**src/rtl/tetris_pkg.sv**
```systemverilog
// Shared constants and the queue FSM state type used by the piece queue
// and its storage sub-module.
package tetris_pkg;
    localparam int PIECE_W        = 3;
    localparam int NUM_PIECES_DEF = 5;
    localparam int QUEUE_DEPTH    = 4;
    localparam int CNT_W          = 4;

    typedef enum logic {INIT, RUN} state_e;
endpackage

```
**src/rtl/piece_queue_if.sv**
```systemverilog
// Random-candidate input, consume request, and head/preview/count outputs
// of the piece queue, bundled as one interface.
interface piece_queue_if;
    logic [31:0]                    rand_data;
    logic                           piece_req;
    logic                           piece_valid;
    logic [tetris_pkg::PIECE_W-1:0] piece_id;
    logic [tetris_pkg::PIECE_W-1:0] next_id;
    logic [tetris_pkg::CNT_W-1:0]   count;

    modport master (output rand_data, piece_req,
                    input  piece_valid, piece_id, next_id, count);
    modport slave  (input  rand_data, piece_req,
                    output piece_valid, piece_id, next_id, count);
endinterface

```
**src/rtl/piece_queue_fifo.sv**
```systemverilog
// piece_fifo: circular piece storage with wrapping pointers and an occupancy
// count; head and preview entries are read straight out of the registers.
module piece_fifo
    import tetris_pkg::*;
#(
    parameter int DEPTH = QUEUE_DEPTH
) (
    input  logic               clk,
    input  logic               resetn,
    input  logic               push_i,
    input  logic               pop_i,
    input  logic [PIECE_W-1:0] data_i,
    output logic [PIECE_W-1:0] head_o,
    output logic [PIECE_W-1:0] next_o,
    output logic [CNT_W-1:0]   count_o
);
    localparam int PTR_W = $clog2(DEPTH);

    logic [DEPTH-1:0][PIECE_W-1:0] mem_q, mem_d;
    logic [PTR_W-1:0]              rd_q, rd_d, wr_q, wr_d;
    logic [CNT_W-1:0]              cnt_q, cnt_d;
    logic                          push_ok, pop_ok;

    // Guards here keep count inside 0..DEPTH whatever the caller asks for.
    assign pop_ok  = pop_i && (cnt_q != '0);
    assign push_ok = push_i && ((cnt_q != CNT_W'(DEPTH)) || pop_ok);

    always_comb begin
        mem_d = mem_q;
        rd_d  = rd_q;
        wr_d  = wr_q;
        cnt_d = cnt_q + CNT_W'(push_ok) - CNT_W'(pop_ok);
        if (push_ok) begin
            mem_d[wr_q] = data_i;
            wr_d        = wr_q + PTR_W'(1);
        end
        if (pop_ok) rd_d = rd_q + PTR_W'(1);
    end

    always_ff @(posedge clk or negedge resetn) begin
        if (!resetn) begin
            mem_q <= '0;
            rd_q  <= '0;
            wr_q  <= '0;
            cnt_q <= '0;
        end else begin
            mem_q <= mem_d;
            rd_q  <= rd_d;
            wr_q  <= wr_d;
            cnt_q <= cnt_d;
        end
    end

    assign head_o  = mem_q[rd_q];
    assign next_o  = mem_q[rd_q + PTR_W'(1)];
    assign count_o = cnt_q;
endmodule

```
**src/rtl/piece_queue.sv**
```systemverilog
// piece_queue: settle-time FSM and candidate acceptance filter in front of
// piece_fifo. Define PIECE_NO_REPEAT_EN to reject a repeat of the last pushed ID.
module piece_queue
    import tetris_pkg::*;
#(
    parameter int DEPTH      = QUEUE_DEPTH,
    parameter int NUM_PIECES = NUM_PIECES_DEF
) (
    input  logic          clk,
    input  logic          resetn,
    piece_queue_if.slave  bus
);
    state_e             state_q, state_d;
    logic               init_cnt_q, init_cnt_d;
    logic               in_range, accept, pop, push, full;
    logic [PIECE_W-1:0] head, nxt;
    logic [CNT_W-1:0]   cnt;

    assign in_range = bus.rand_data < 32'(NUM_PIECES);
    assign full     = (cnt == CNT_W'(DEPTH));
    assign pop      = bus.piece_req && bus.piece_valid;
    assign push     = accept && (!full || pop);

`ifdef PIECE_NO_REPEAT_EN
    logic [PIECE_W-1:0] last_q, last_d;

    // 3'd7 is never a legal ID, so the first candidate always passes.
    assign accept = (state_q == RUN) && in_range && (bus.rand_data[PIECE_W-1:0] != last_q);

    always_comb begin
        last_d = last_q;
        if (push) last_d = bus.rand_data[PIECE_W-1:0];
    end

    always_ff @(posedge clk or negedge resetn) begin
        if (!resetn) last_q <= 3'd7;
        else         last_q <= last_d;
    end
`else
    assign accept = (state_q == RUN) && in_range;
`endif

    // Two settle cycles while the generator output is meaningless.
    always_comb begin
        state_d    = state_q;
        init_cnt_d = init_cnt_q;
        case (state_q)
            INIT: begin
                init_cnt_d = 1'b1;
                if (init_cnt_q) state_d = RUN;
            end
            RUN:     state_d = RUN;
            default: state_d = INIT;
        endcase
    end

    always_ff @(posedge clk or negedge resetn) begin
        if (!resetn) begin
            state_q    <= INIT;
            init_cnt_q <= 1'b0;
        end else begin
            state_q    <= state_d;
            init_cnt_q <= init_cnt_d;
        end
    end

    piece_fifo #(.DEPTH(DEPTH)) u_fifo (
        .clk     (clk),
        .resetn  (resetn),
        .push_i  (push),
        .pop_i   (pop),
        .data_i  (bus.rand_data[PIECE_W-1:0]),
        .head_o  (head),
        .next_o  (nxt),
        .count_o (cnt)
    );

    assign bus.piece_valid = (state_q == RUN) && (cnt != '0);
    assign bus.piece_id    = head;
    assign bus.next_id     = nxt;
    assign bus.count       = cnt;
endmodule
```
**src/flat_wrapper.sv**
```systemverilog
// flat-port wrapper written by rule: the top's interface ports become plain ports
module piece_queue_flat import tetris_pkg::*;
#(
    parameter int DEPTH      = QUEUE_DEPTH,
    parameter int NUM_PIECES = NUM_PIECES_DEF
)
  (clk, resetn, bus_rand_data, bus_piece_req, bus_piece_valid, bus_piece_id, bus_next_id, bus_count);
  piece_queue_if bus_i ();
  input  logic clk;
  input  logic resetn;
  input wire logic [$bits(bus_i.rand_data)-1:0] bus_rand_data;
  input wire logic [$bits(bus_i.piece_req)-1:0] bus_piece_req;
  output wire logic [$bits(bus_i.piece_valid)-1:0] bus_piece_valid;
  output wire logic [$bits(bus_i.piece_id)-1:0] bus_piece_id;
  output wire logic [$bits(bus_i.next_id)-1:0] bus_next_id;
  output wire logic [$bits(bus_i.count)-1:0] bus_count;
  assign bus_i.rand_data = bus_rand_data;
  assign bus_i.piece_req = bus_piece_req;
  assign bus_piece_valid = bus_i.piece_valid;
  assign bus_piece_id = bus_i.piece_id;
  assign bus_next_id = bus_i.next_id;
  assign bus_count = bus_i.count;
  piece_queue #(.DEPTH(DEPTH), .NUM_PIECES(NUM_PIECES)) u_core (.clk(clk), .resetn(resetn), .bus(bus_i));
endmodule
```
**config.mk**
```make
export PLATFORM = asap7
export DESIGN_NAME = piece_queue_flat
export DESIGN_NICKNAME = d
export VERILOG_FILES = /design/src/rtl/tetris_pkg.sv /design/src/rtl/piece_queue_if.sv /design/src/rtl/piece_queue_fifo.sv /design/src/rtl/piece_queue.sv /design/src/flat_wrapper.sv
export SDC_FILE = /design/constraint.sdc
export NUM_CORES = 1
export LEC_CHECK = 0
export ABC_AREA = 1
export BUFFER_PORTS_ARGS = -buffer_cell BUFx2_ASAP7_75t_R
export CORE_MARGIN = 3
export CORE_UTILIZATION = 59
export CORNER = WC
export CTS_BUF_LIST = BUFx4_ASAP7_75t_R BUFx8_ASAP7_75t_R
export DETAILED_ROUTE_END_ITERATION = 10
export GPL_TIMING_DRIVEN = 0
export PLACE_DENSITY = 0.88
export REMOVE_ABC_BUFFERS = 1
export SETUP_SLACK_MARGIN = 40.0
export SLEW_MARGIN = 20
export SYNTH_ARGS = -nofsm -noshare
export SYNTH_HDL_FRONTEND = slang
export SYNTH_HIERARCHICAL = 1
export SYNTH_MINIMUM_KEEP_SIZE = 0
export SYNTH_SLANG_ARGS = --single-unit
```
**constraint.sdc**
```tcl
# times in ps, capacitances in fF
create_clock -name clk -period 1150 [get_ports clk]
set_input_delay 0 -clock clk [delete_from_list [all_inputs] [get_ports clk]]
set_output_delay 0 -clock clk [all_outputs]
set_load 5 [all_outputs]
```
Word-level counts from Yosys, hierarchy flattened
Cells that the tools add are included.
- logic and storage cells: 41
- output and inout port bits: 11
- bits of input ports: 35
- bits in registers: 22
- order comparisons: 5
- reduce and logical (&&, ||, !) cells: 11
- $add $sub $neg: 4
- multiplexer cells: 9
- equal/unequal tests: 2
- bitwise operators: 1
- operators by type and width (kind ; count):
    32-bit by 3-bit less-than comparator with 1-bit output (second input constant) ; 1
    3-bit binary-select mux with 2-bit select ; 2
    12-bit bitwise mux ; 1
    2-bit by 3-bit less-than comparator with 1-bit output (second input constant) ; 3
    3-bit 2-to-1 mux ; 3
    1-bit logical AND ; 7
    3-bit demux with 2-bit select ; 1
    2-bit by 1-bit adder with 2-bit output (second input constant) ; 2
    4-bit by 1-bit adder with 4-bit output ; 1
    4-bit by 3-bit == test with 1-bit output (second input constant) ; 1
    4-bit by 3-bit != test with 1-bit output (second input constant) ; 1
    4-bit nonzero test ; 1
    4-bit by 1-bit subtractor with 4-bit output ; 1
    2-bit by 1-bit >= comparator with 1-bit output (second input constant) ; 1
    1-bit logical OR ; 2
    1-bit case mux with 2 select lines ; 1
    1-bit logical NOT ; 1
    1-bit 2-to-1 mux ; 1
    1-bit inverter ; 1

Depth between registers and ports, before layout
Gate-level depths: netlist of run 1.
- word-level depth: 8
- depth in mapped cells: 14

Modules after synthesis
The synthesis of run 1 kept the hierarchy.
- by module, submodules not included (module ; area each (um2) ; cells an instance ; instances):
    piece_fifo ; 17.686 ; 127 ; 1
    piece_queue ; 4.476 ; 42 ; 1

Least setup slack after synthesis of run 1
OpenSTA, ideal clock, no wires.
- kind: register to register
- start: register u_core.u_fifo.cnt_q[2], in the netlist u_core/u_fifo/count_o[2]
- end: register u_core.u_fifo.cnt_q[2], in the netlist u_core/u_fifo/count_o[2]
- path slack: 506.5 ps
- arrival time: 609.0 ps
- buffers on the path: 1
- cell stages (with the launch flop): 15
- path through: DFFASRHQNx1 -> BUFx6f -> INVx1 -> NOR2x1 -> AOI21x1 -> AND2x4 -> OAI21x1 -> NOR2x2 -> INVx1 -> AOI21x1 -> NAND2x1 -> AOI21x1 -> INVx1 -> FAx1 -> XNOR2x2
- word-level cells in the longest chain between the ends: 8
- ends and longest elaborated chain (item ; RTL line ; RTL):
    start: declaration ; piece_queue_fifo.sv:21 ; logic [CNT_W-1:0] cnt_q, cnt_d;
    start signal: assignment ; piece_queue_fifo.sv:50 ; cnt_q <= cnt_d;
    4-bit nonzero test ; piece_queue.sv:78 ; assign bus.piece_valid = (state_q == RUN) && (cnt != '0);
    1-bit logical AND ; piece_queue.sv:78 ;
    named net bus_piece_valid ; flat_wrapper.sv:13 ; output wire logic [$bits(bus_i.piece_valid)-1:0] bus_piece_valid;
    1-bit logical AND ; piece_queue.sv:21 ; assign pop = bus.piece_req && bus.piece_valid;
    named net u_core.pop ; piece_queue.sv:15 ; logic in_range, accept, pop, push, full;
    1-bit logical OR ; piece_queue.sv:22 ; assign push = accept && (!full || pop);
    1-bit logical AND ; piece_queue.sv:22 ;
    named net u_core.push ; piece_queue.sv:15 ;
    1-bit logical AND ; piece_queue_fifo.sv:26 ; assign push_ok = push_i && ((cnt_q != CNT_W'(DEPTH)) || pop_ok);
    4-bit by 1-bit adder with 4-bit output ; piece_queue_fifo.sv:32 ; cnt_d = cnt_q + CNT_W'(push_ok) - CNT_W'(pop_ok);
    4-bit by 1-bit subtractor with 4-bit output ; piece_queue_fifo.sv:32 ;
    named net u_core.u_fifo.cnt_d[2] ; piece_queue_fifo.sv:21 ;
The timed path passes the listed nets, and every way through them passes these cells.
A chain may end at the register's enable or synchronous reset.

Worst setup path after layout of run 1
- start: register u_core.u_fifo.cnt_q[2], in the netlist u_core/u_fifo/count_o[2]
- end: register u_core.u_fifo.cnt_q[2], in the netlist u_core/u_fifo/count_o[2]
- word-level cells in the longest chain between the ends: 8
- ends and longest elaborated chain (item ; RTL line):
    4-bit nonzero test ; piece_queue.sv:78
    1-bit logical AND ; piece_queue.sv:78
    1-bit logical AND ; piece_queue.sv:21
    named net u_core.pop ; piece_queue.sv:15
    1-bit logical OR ; piece_queue.sv:22
    1-bit logical AND ; piece_queue.sv:22
    named net u_core.push ; piece_queue.sv:15
    1-bit logical AND ; piece_queue_fifo.sv:26
    4-bit by 1-bit adder with 4-bit output ; piece_queue_fifo.sv:32
    4-bit by 1-bit subtractor with 4-bit output ; piece_queue_fifo.sv:32
    named net u_core.u_fifo.cnt_d[2] ; piece_queue_fifo.sv:21
The timed path passes the listed nets, and every way through them passes these cells.

==> results of run 1 <==
-- timing repair --
item / in CTS / in global routing
endpoints found under the hold margin: 34 / 0
endpoints found under the setup margin: 0 / 0
hold buffers: 9 / 0
-- worst reg2reg max path: cells and delay by family (launching register included) --
family	cells	stage delay, ps
simple gates	4	135
fa+ha+maj	1	39
xor+xnor	1	44
compound gates	4	134
flops	1	147
buf+inv	3	112
-- stage by stage --
step,total power [mW],instance area [um^2]
floorplan,0.0667,22.6
global placement,0.0771,27.1
detailed placement,0.0780,27.1
CTS,0.0893,28.2
global route,0.0921,28.2
finish,0.0889,28.2
-- per-layer routing --
| layer | part of all wire | GRT usage | routed length, um |
|---|---|---|---|
| M3 | 0.45 | 0.0794 | 228 |
| M5 | 0.11 | 0.0288 | 58 |
| M2 | 0.26 | 0.0646 | 131 |
| M7 | 0 | 0 | 0 |
| M6 | 0 | 0 | 0 |
| M4 | 0.18 | 0.0355 | 91 |
-- path summary, 6_finish.rpt --
path | slack [ps] | cells after the start | end | start
max in group asynchronous | 1103 | 4 | u_core/u_fifo/mem_q[4] | resetn
min | 8 | 4 | u_core/u_fifo/count_o[2] | resetn
max | 516 | 13 | u_core/u_fifo/count_o[2] | u_core/u_fifo/count_o[2]
min in group clk | 10 | 4 | u_core/u_fifo/rd_q[1] | bus_piece_req
max reg2reg | 516 | 13 | u_core/u_fifo/count_o[2] | u_core/u_fifo/count_o[2]
min reg2reg | 83 | 1 | u_core/state_q | u_core/init_cnt_q
-- cells in the final DEF, fill, tap and decap left out, types with 3 or more instances in the layout --
| master | instances |
|---|---|
| NOR2x1 | 33 |
| BUFx2 | 54 |
| AND3x1 | 6 |
| INVx1 | 18 |
| AO221x1 | 3 |
| OA21x2 | 9 |
| OAI21x1 | 4 |
| XOR2x2 | 5 |
| NAND2x1 | 21 |
| AOI21x1 | 5 |
| TIEHIx1 | 22 |
| DFFASRHQNx1 | 22 |
| BUFx4 | 3 |
| AO21x1 | 16 |
-- flip-flops by register name (all words and copies together) (netlist names) --
| name | count |
|---|---|
| u_core/u_fifo/mem_q | 12 |
| u_core/u_fifo/rd_q | 2 |
| u_core/u_fifo/count_o | 4 |
| u_core/state_q | 1 |
| u_core/init_cnt_q | 1 |
| u_core/u_fifo/wr_q | 2 |
-- final cells by class --
cell class	count	area, um^2	share of cell area
inverter	21	0.991	0.0351
multi-input combinational	120	12.3	0.436
tie	22	0.962	0.0341
tap	42	1.22	0.0434
sequential	22	8.34	0.295
clock buffer	4	0.481	0.0170
timing repair buffer	54	3.94	0.139
-- logic make-up (layout without fill, tap and decap cells) --
kind of cell | after synthesis | in the layout | share of synthesized area
flops | 22 | 22 | 0.376
xor+xnor | 7 | 7 | 0.0513
compound gates | 40 | 40 | 0.190
buf+inv | 25 | 79 | 0.0645
simple gates | 72 | 72 | 0.305
fa+ha+maj | 1 | 1 | 0.00921
other cells | 2 | 22 | 0.00395
-- power breakdown --
group	leakage [nW]	internal (mW)	switching, mW
Combinational	197	0.0225	0.0284
Clock	8.25	0.00597	0.00516
Sequential	63.2	0.0200	0.00661
==> flow_summary.json, run 1 <==
{
  "yosysWarnings": 34,
  "antenna_cells": 0,
  "syn2layout_area_growth_pct": 27.4,
  "start_util": 0.641,
  "async_flop_share": 1.00,
  "crit_type": "flip-flop to flip-flop",
  "grt_max_degree": 23,
  "postCtsSetupBuffers": 0,
  "ys_types": 29,
  "critPathTopFamily": "flip-flops",
  "synthCells": 169,
  "setup.worst_path.end_class": "flip-flop",
  "fin_util": 0.816,
  "place_inst": 272,
  "cpPeakStageDelay_ps": 147,
  "path_buf_inv": 3,
  "cp_max_fo": 7,
  "hold_path.class": "input port to asynchronous set/reset pin",
  "placementRows": 21,
  "relSlewSlack": 0.548,
  "synthFlopType": "DFFASRHQNx1",
  "clockRootBuffer": "BUFx4",
  "maxSlewViolCount": 0,
  "cts.clk_slew.worst_paths_ps": 35,
  "io_buffers": 45,
  "groute.usage.overall": 0.0418,
  "synth_seq_cells": 22,
  "synth_top_area_share": 0.376,
  "ctsLongestPathBuffers": 2,
  "finalWorstSetupSlack_ps": 516,
  "cp_cell_sequence": "INVx1, NOR2x1, AOI21x1, AND2x4, OAI21x1, NOR2x2, INVx1, AOI21x1, NAND2x1, AOI21x1, INVx1, FAx1, XNOR2x2",
  "n_fill_cell": 165,
  "wl_per_cell_um": 1.79,
  "cts_resized": 0,
  "die-area_um2": 147,
  "fp.coreArea_um2": 34.6,
  "netlist_area_um2": 22.2,
  "skew_ps": 4.00,
  "nNetsFinal": 280,
  "grt_overflow": 0,
  "yosys.area.top_type": "DFFASRHQNx1",
  "peakVddDrop_mv": 0.962,
  "fin_crit_ps": 634,
  "cts_tree": "built",
  "avgSynthCellArea_um2": 0.131,
  "dp_hpwl_um": 427,
  "arrival_ps": 686,
  "post-place-ws_ps": 519,
  "fp.dieH_um": 12.1,
  "grt_pass1_vias": 1688,
  "cp-start-kind": "flip-flop",
  "cts_buffers": 3,
  "synthTopCellsByArea": "DFFASRHQNx1, NOR2x1, NAND2x1, AO21x1, OA21x2",
  "yosys.cell_count.top_type": "NOR2x1",
  "die_w_um": 12.1,
  "setup_tns_ps": 0,
  "ys_seq_area_frac": 0.376,
  "num_vias": 1649,
  "hold_violations": 0,
  "synth_commonest_cells": "NOR2x1, DFFASRHQNx1, NAND2x1",
  "htreeDepth": 1,
  "rsz0062_at_grt": "false",
  "totalWireLength_um": 509,
  "grt_pass1_wl_um": 802,
  "ios": 46,
  "place_congestion": 0.513,
  "finalSetupViolCount": 0,
  "status": "completed",
  "antenna_left": 0,
  "worstMarginPinSlew_ps": 145,
  "via_per_inst": 5.79,
  "drt_drc_violations_left": 0,
  "instances_no_fill": 285,
  "crit_required_ps": 1202,
  "dr.first_iter.drc_count": 36,
  "crit_slowest_cell": "DFFASRHQNx1",
  "cap_violations": 0,
  "clk_latency_ps": 75,
  "clock.fmax_mhz": 1580,
  "drive_gt1_frac": 0.346,
  "fin_hold_ws_ps": 8.09,
  "cellPowerDensity_nw_per_um2": 3150,
  "leakage_nw": 268,
  "period_share": 0.551,
  "dr.pass1.iters": 3,
  "cts.sinks": 22
}
No activity file was read; power rests on OpenSTA's default activity.
==> run 2, diff against run 1 <==
- CORE_UTILIZATION: 59 -> 50
- PLACE_DENSITY: 0.88 -> 0.8
- clock period: 1150 -> 545 ps (I/O delays scaled with it)
==> run 2 against run 1 <==
  * Final cell count is 6.3% higher
  * Fmax is 25% higher
  * Clock-buffer cell count unchanged
  * Sequential power is 90% higher
  * Die area up 8.9%
  * Worst hold slack got worse by 2.5 ps
  * Combinational power is 140% higher
  * Flip-flop and latch count stayed put
  * Total power rose by 120%
  * Critical path type unchanged
  * Largest power group unchanged
==> flow_summary.json, run 2 (synthesized netlist as in run 1, its figures left out) <==
{
  "status": "completed",
  "largest_register_ffs": 12,
  "pwr-share-clk": 0.121,
  "combPwrFrac": 0.625,
  "dr.pass1.iters": 4,
  "clk_latency_ps": 77,
  "startpoint": "u_core/u_fifo/count_o[2]",
  "die_w_um": 12.7,
  "grt_max_degree": 23,
  "crit_required_ps": 599,
  "dp_hpwl_um": 411,
  "reg2reg_slack_ps": 40,
  "place_congestion": 0.508,
  "fin_util": 0.721,
  "cp_cell_sequence": "INVx2, INVx1, OR4x1, OAI21x1, NOR2x2, BUFx2, NOR2x2, INVx4, AOI21x1, INVx1, FAx1, XNOR2x2",
  "fp.coreArea_um2": 40.9,
  "r2r-start": "u_core/u_fifo/count_o[2]",
  "setup.worst_path.end_class": "flip-flop",
  "fp.dieH_um": 12.7,
  "fin_crit_ps": 505,
  "crit_type": "flip-flop to flip-flop",
  "nNetsFinal": 294,
  "cp_max_fo": 4,
  "wl_per_cell_um": 1.71,
  "hold_path.class": "input port to flip-flop",
  "via_per_inst": 5.75,
  "hold_path.startpoint": "bus_piece_req",
  "dr.first_iter.drc_count": 59,
  "cp-start-kind": "flip-flop",
  "drt_drc_violations_left": 0,
  "syn2layout_area_growth_pct": 33.1,
  "htreeDepth": 1,
  "maxSlewViolCount": 0,
  "clockRootBuffer": "BUFx4",
  "skew_ps": 5.74,
  "finalSetupViolCount": 0,
  "ios": 46,
  "hold_end": "u_core/u_fifo/rd_q[1]",
  "crit_slowest_cell": "DFFASRHQNx1",
  "relSlewSlack": 0.538,
  "hold_depth": 4,
  "m2_length_um": 144,
  "worst_r2r_endpoint": "u_core/u_fifo/count_o[2]",
  "ctsLongestPathBuffers": 2,
  "grt_overflow": 0,
  "fin_hold_ws_ps": 5.55,
  "cellPowerDensity_nw_per_um2": 6750,
  "wl_m3_um": 248,
  "die-area_um2": 160,
  "start_util": 0.542,
  "m4WireLength_um": 75,
  "grt_pass1_vias": 1680,
  "antenna_cells": 0,
  "num_vias": 1743,
  "placementRows": 23,
  "r2r.worst_path.cells": 12,
  "peakVddDrop_mv": 1.95,
  "mostFrequentLayoutCells": "BUFx2, NOR2x1, DFFASRHQNx1, TIEHIx1, NAND2x1",
  "antenna_left": 0,
  "grt_pass1_wl_um": 827,
  "final_common_cell": "BUFx2",
  "power_frac_seq": 0.255,
  "totalWireLength_um": 518,
  "drive_gt1_frac": 0.412,
  "leakage_nw": 290,
  "clock.fmax_mhz": 1980,
  "cts_buffers": 3,
  "hold_violations": 0,
  "cts_tree": "built",
  "regMostFlops": "u_core/u_fifo/mem_q",
  "rsz0062_at_grt": "true",
  "switching_share": 0.447,
  "groute.usage.overall": 0.0394,
  "power_switching_mw": 0.0890,
  "period_share": 0.927,
  "cpPeakStageDelay_ps": 108,
  "cap_violations": 0,
  "arrival_ps": 559,
  "worstMarginPinSlew_ps": 148,
  "n_fill_cell": 230,
  "cts.sinks": 22,
  "internal-power_mw": 0.110,
  "io_buffers": 45,
  "cts.clk_slew.worst_paths_ps": 39
}
==> run 2: changes by cell type in the layout (fill, tap and decap cells not counted) <==
cell	before	now
BUFx2	54	68
INVx2	2	6
AND3x1	6	4
OR3x2	0	2
OR3x1	2	0
INVx1	18	14
AND3x2	0	2
==> run 2: stage by stage <==
stage	instances	instance area [um^2]	power [mW]	setup TNS [ps]	setup WS [ps]
after global routing	303	29.5	0.207	0	24.8
after floorplan	185	22.6	0.141	-1614	-138
final	303	29.5	0.199	0	39.9
after detailed placement	276	27.2	0.164	-797	-89.3
after global placement	276	27.2	0.163	-721	-82.2
after CTS	298	29.1	0.196	0	37.3
==> run 2: worst max-delay path by stage <==
| stage | depth (start not counted) | endpoint | slack [ps] |
|---|---|---|---|
| global placement | 13 | u_core/u_fifo/count_o[2] | -82 |
| detailed placement | 13 | u_core/u_fifo/count_o[2] | -89 |
| CTS | 13 | u_core/u_fifo/count_o[2] | 37 |
| finish | 12 | u_core/u_fifo/count_o[2] | 40 |
| global route | 13 | u_core/u_fifo/count_o[2] | 25 |
| floorplan | 13 | u_core/u_fifo/count_o[2] | -138 |
==> run 2: cell type report <==
class	count	area, um^2	area share
Multi-Input combinational cell	120	12.4	0.419
Sequential cell	22	8.34	0.283
Timing Repair Buffer	68	4.96	0.168
Tap cell	46	1.34	0.0455
Inverter	21	1.05	0.0356
Tie cell	22	0.962	0.0326
Clock buffer	4	0.481	0.0163
==> run 2: timing repair <==
action	CTS	global route
hold endpoints to repair	34	0
pin swaps	1	4
gates resized for setup	7	1
setup endpoints to repair	17	18
setup buffers	9	5
hold buffers	9	0
==> run 2: worst max-delay path, delay by kind of cell, from the launching register on <==
family | cells | cell delay (ps)
compound gates | 2 | 56
xor+xnor | 1 | 44
fa+ha+maj | 1 | 39
buf+inv | 5 | 127
flops | 1 | 108
simple gates | 3 | 107
==> run 2: layer usage <==
metal / up-vias / track usage
M3: 101 / 0.0777
M4: 38 / 0.0298
M7: - / 0
M1: 690 / -
M5: 2 / 0.0233
M2: 912 / 0.0639
M6: 0 / 0
==> run 2: power by group through the flow <==
stage | sequential, mW | combinational [mW] | clock [mW]
after floorplan | 0.0554 | 0.0851 | 0
after global placement | 0.0571 | 0.106 | 0
after detailed placement | 0.0571 | 0.107 | 0
after CTS | 0.0506 | 0.122 | 0.0241
after global routing | 0.0512 | 0.131 | 0.0255
final | 0.0508 | 0.124 | 0.0240
==> run 3, diff against run 2 <==
- CELL_PAD_IN_SITES_DETAIL_PLACEMENT: unset -> 0
- CELL_PAD_IN_SITES_GLOBAL_PLACEMENT: unset -> 1
- CORE_UTILIZATION: 50 -> 38
- PLACE_DENSITY: 0.8 -> unset
- PLACE_DENSITY_LB_ADDON: unset -> 0.1
==> run 3 against run 2 <==
  * Sequential share of layout area down 0.66 points
  * Critical path depth did not move
  * Clock-buffer cell count is 1 lower
  * Global-route usage is 0.25 points lower
  * Register-to-register slack improved by 8 ps
  * Via count rose by 0.98%
  * Worst hold slack better by 2.1 ps
  * Clock skew shrank 0.94 ps
  * Largest cell class unchanged
==> flow_summary.json, run 3 (synthesized netlist as in run 1, its figures left out) <==
{
  "crit_required_ps": 599,
  "ios": 46,
  "mostFrequentLayoutCells": "BUFx2, NOR2x1, DFFASRHQNx1, TIEHIx1, NAND2x1",
  "nNetsFinal": 301,
  "hold_path.class": "input port to asynchronous set/reset pin",
  "fin_util": 0.548,
  "hold_violations": 0,
  "relSlewSlack": 0.516,
  "startpoint": "u_core/u_fifo/count_o[1]",
  "via_per_inst": 5.53,
  "syn2layout_area_growth_pct": 36.2,
  "endpoint": "u_core/u_fifo/count_o[2]",
  "num_vias": 1760,
  "htreeDepth": 1,
  "start_util": 0.402,
  "clock.fmax_mhz": 2010,
  "cellPowerDensity_nw_per_um2": 6610,
  "place_area_um2": 27.5,
  "arrival_ps": 550,
  "regArea_um2": 8.34,
  "power_mw": 0.200,
  "reg2reg_slack_ps": 48,
  "cp_cell_sequence": "INVx2, BUFx2, OR4x1, OAI21x1, NOR2x2, INVx2, AOI21x1, NAND2x1, AOI21x1, INVx1, FAx1, XNOR2x2",
  "cts.clk_slew.worst_paths_ps": 37,
  "setup.worst_path.end_class": "flip-flop",
  "grt_pass1_vias": 1726,
  "dr.pass1.iters": 2,
  "m4WireLength_um": 91,
  "fin_crit_ps": 497,
  "final_area_um2": 30.2,
  "instances_no_fill": 318,
  "wl_m3_um": 229,
  "crit_type": "flip-flop to flip-flop",
  "dr.first_iter.drc_count": 37,
  "maxSlewViolCount": 0,
  "setup_tns_ps": 0,
  "drt_drc_violations_left": 0,
  "die-area_um2": 186,
  "rsz0062_at_grt": "true",
  "ctsLongestPathBuffers": 2,
  "status": "completed",
  "skew_ps": 4.80,
  "finalWorstSetupSlack_ps": 48.4,
  "cp_max_fo": 4,
  "finalSetupViolCount": 0,
  "cts_tree": "built",
  "largest_register_ffs": 12,
  "period_share": 0.911,
  "multi_input_area_um2": 12.4,
  "antenna_left": 0,
  "worstMarginPinSlew_ps": 155,
  "dp_hpwl_um": 439,
  "clk_latency_ps": 78,
  "r2r.worst_path.cells": 12,
  "post-place-ws_ps": -95.6,
  "io_buffers": 45,
  "grt_max_degree": 23,
  "totalWireLength_um": 548,
  "place_inst": 284,
  "regMostFlops": "u_core/u_fifo/mem_q",
  "antenna_cells": 0,
  "r2r-start": "u_core/u_fifo/count_o[1]",
  "wl_per_cell_um": 1.72,
  "place_congestion": 0.550,
  "grt_pass1_wl_um": 859,
  "fin_hold_ws_ps": 7.66,
  "fp.dieH_um": 13.6,
  "cts_buffers": 3,
  "grt_overflow": 0,
  "placementRows": 27,
  "fp.coreArea_um2": 55.1,
  "leakage_nw": 299,
  "worst_r2r_endpoint": "u_core/u_fifo/count_o[2]",
  "final_common_cell": "BUFx2",
  "m2_length_um": 177,
  "peakVddDrop_mv": 1.36,
  "clockRootBuffer": "BUFx4",
  "die_w_um": 13.6,
  "drive_gt1_frac": 0.432,
  "cp-start-kind": "flip-flop",
  "cap_violations": 0,
  "cts.sinks": 22,
  "groute.usage.overall": 0.0369,
  "crit_slowest_cell": "DFFASRHQNx1",
  "cpPeakStageDelay_ps": 101,
  "n_fill_cell": 332
}
-- run 3: changes by cell type in the layout (fill, tap and decap cells not counted), sizes merged --
cell  before  now
BUF       72   78
INV       21   22
-- run 3: how the worst min path moves through the flow --
| stage | end |
|---|---|
| after floorplan | u_core/init_cnt_q |
| after global placement | u_core/u_fifo/count_o[2] |
| after detailed placement | u_core/u_fifo/count_o[1] |
| after CTS | u_core/u_fifo/rd_q[1] |
| after global routing | u_core/u_fifo/mem_q[0] |
| final | u_core/u_fifo/count_o[2] |
-- run 3: area by class of cell --
class | instances | area share
tie cells | 22 | 0.0319
inverters | 21 | 0.0352
well taps | 54 | 0.0521
clock inverters | 1 | 0.00241
clock buffers | 3 | 0.0101
repair buffers | 75 | 0.183
flip-flops and latches | 22 | 0.276
multi-input cells | 120 | 0.409
-- run 3: timing repair --
| item | 4_1_cts | 5_1_grt |
|---|---|---|
| hold endpoints to repair | 34 | 0 |
| hold buffers | 9 | 0 |
| setup endpoints to repair | 18 | 18 |
| pin swaps | 5 | 3 |
| setup buffers | 11 | 10 |
| gates resized for setup | 8 | 2 |
-- run 3: per-layer routing --
metal,share of wire,GRT usage,up-vias
M5,0.089,0.0216,0
M1,-,-,704
M4,0.17,0.0335,32
M7,0,0,-
M3,0.42,0.0628,88
M2,0.32,0.0659,936
M6,0,0,0
-- run 3: power breakdown --
part | internal [mW] | total (mW) | switching [mW]
logic | 0.0582 | 0.128 | 0.0694
registers | 0.0421 | 0.0510 | 0.00884
clock network | 0.00843 | 0.0208 | 0.0124
total | 0.109 | 0.200 | 0.0906
-- run 3: worst max-delay path, delay by kind of cell (launching register included) --
family / cells / cell delay, ps
flops: 1 / 101
compound gates: 3 / 79
xor+xnor: 1 / 49
buf+inv: 4 / 95
simple gates: 3 / 116
fa+ha+maj: 1 / 32
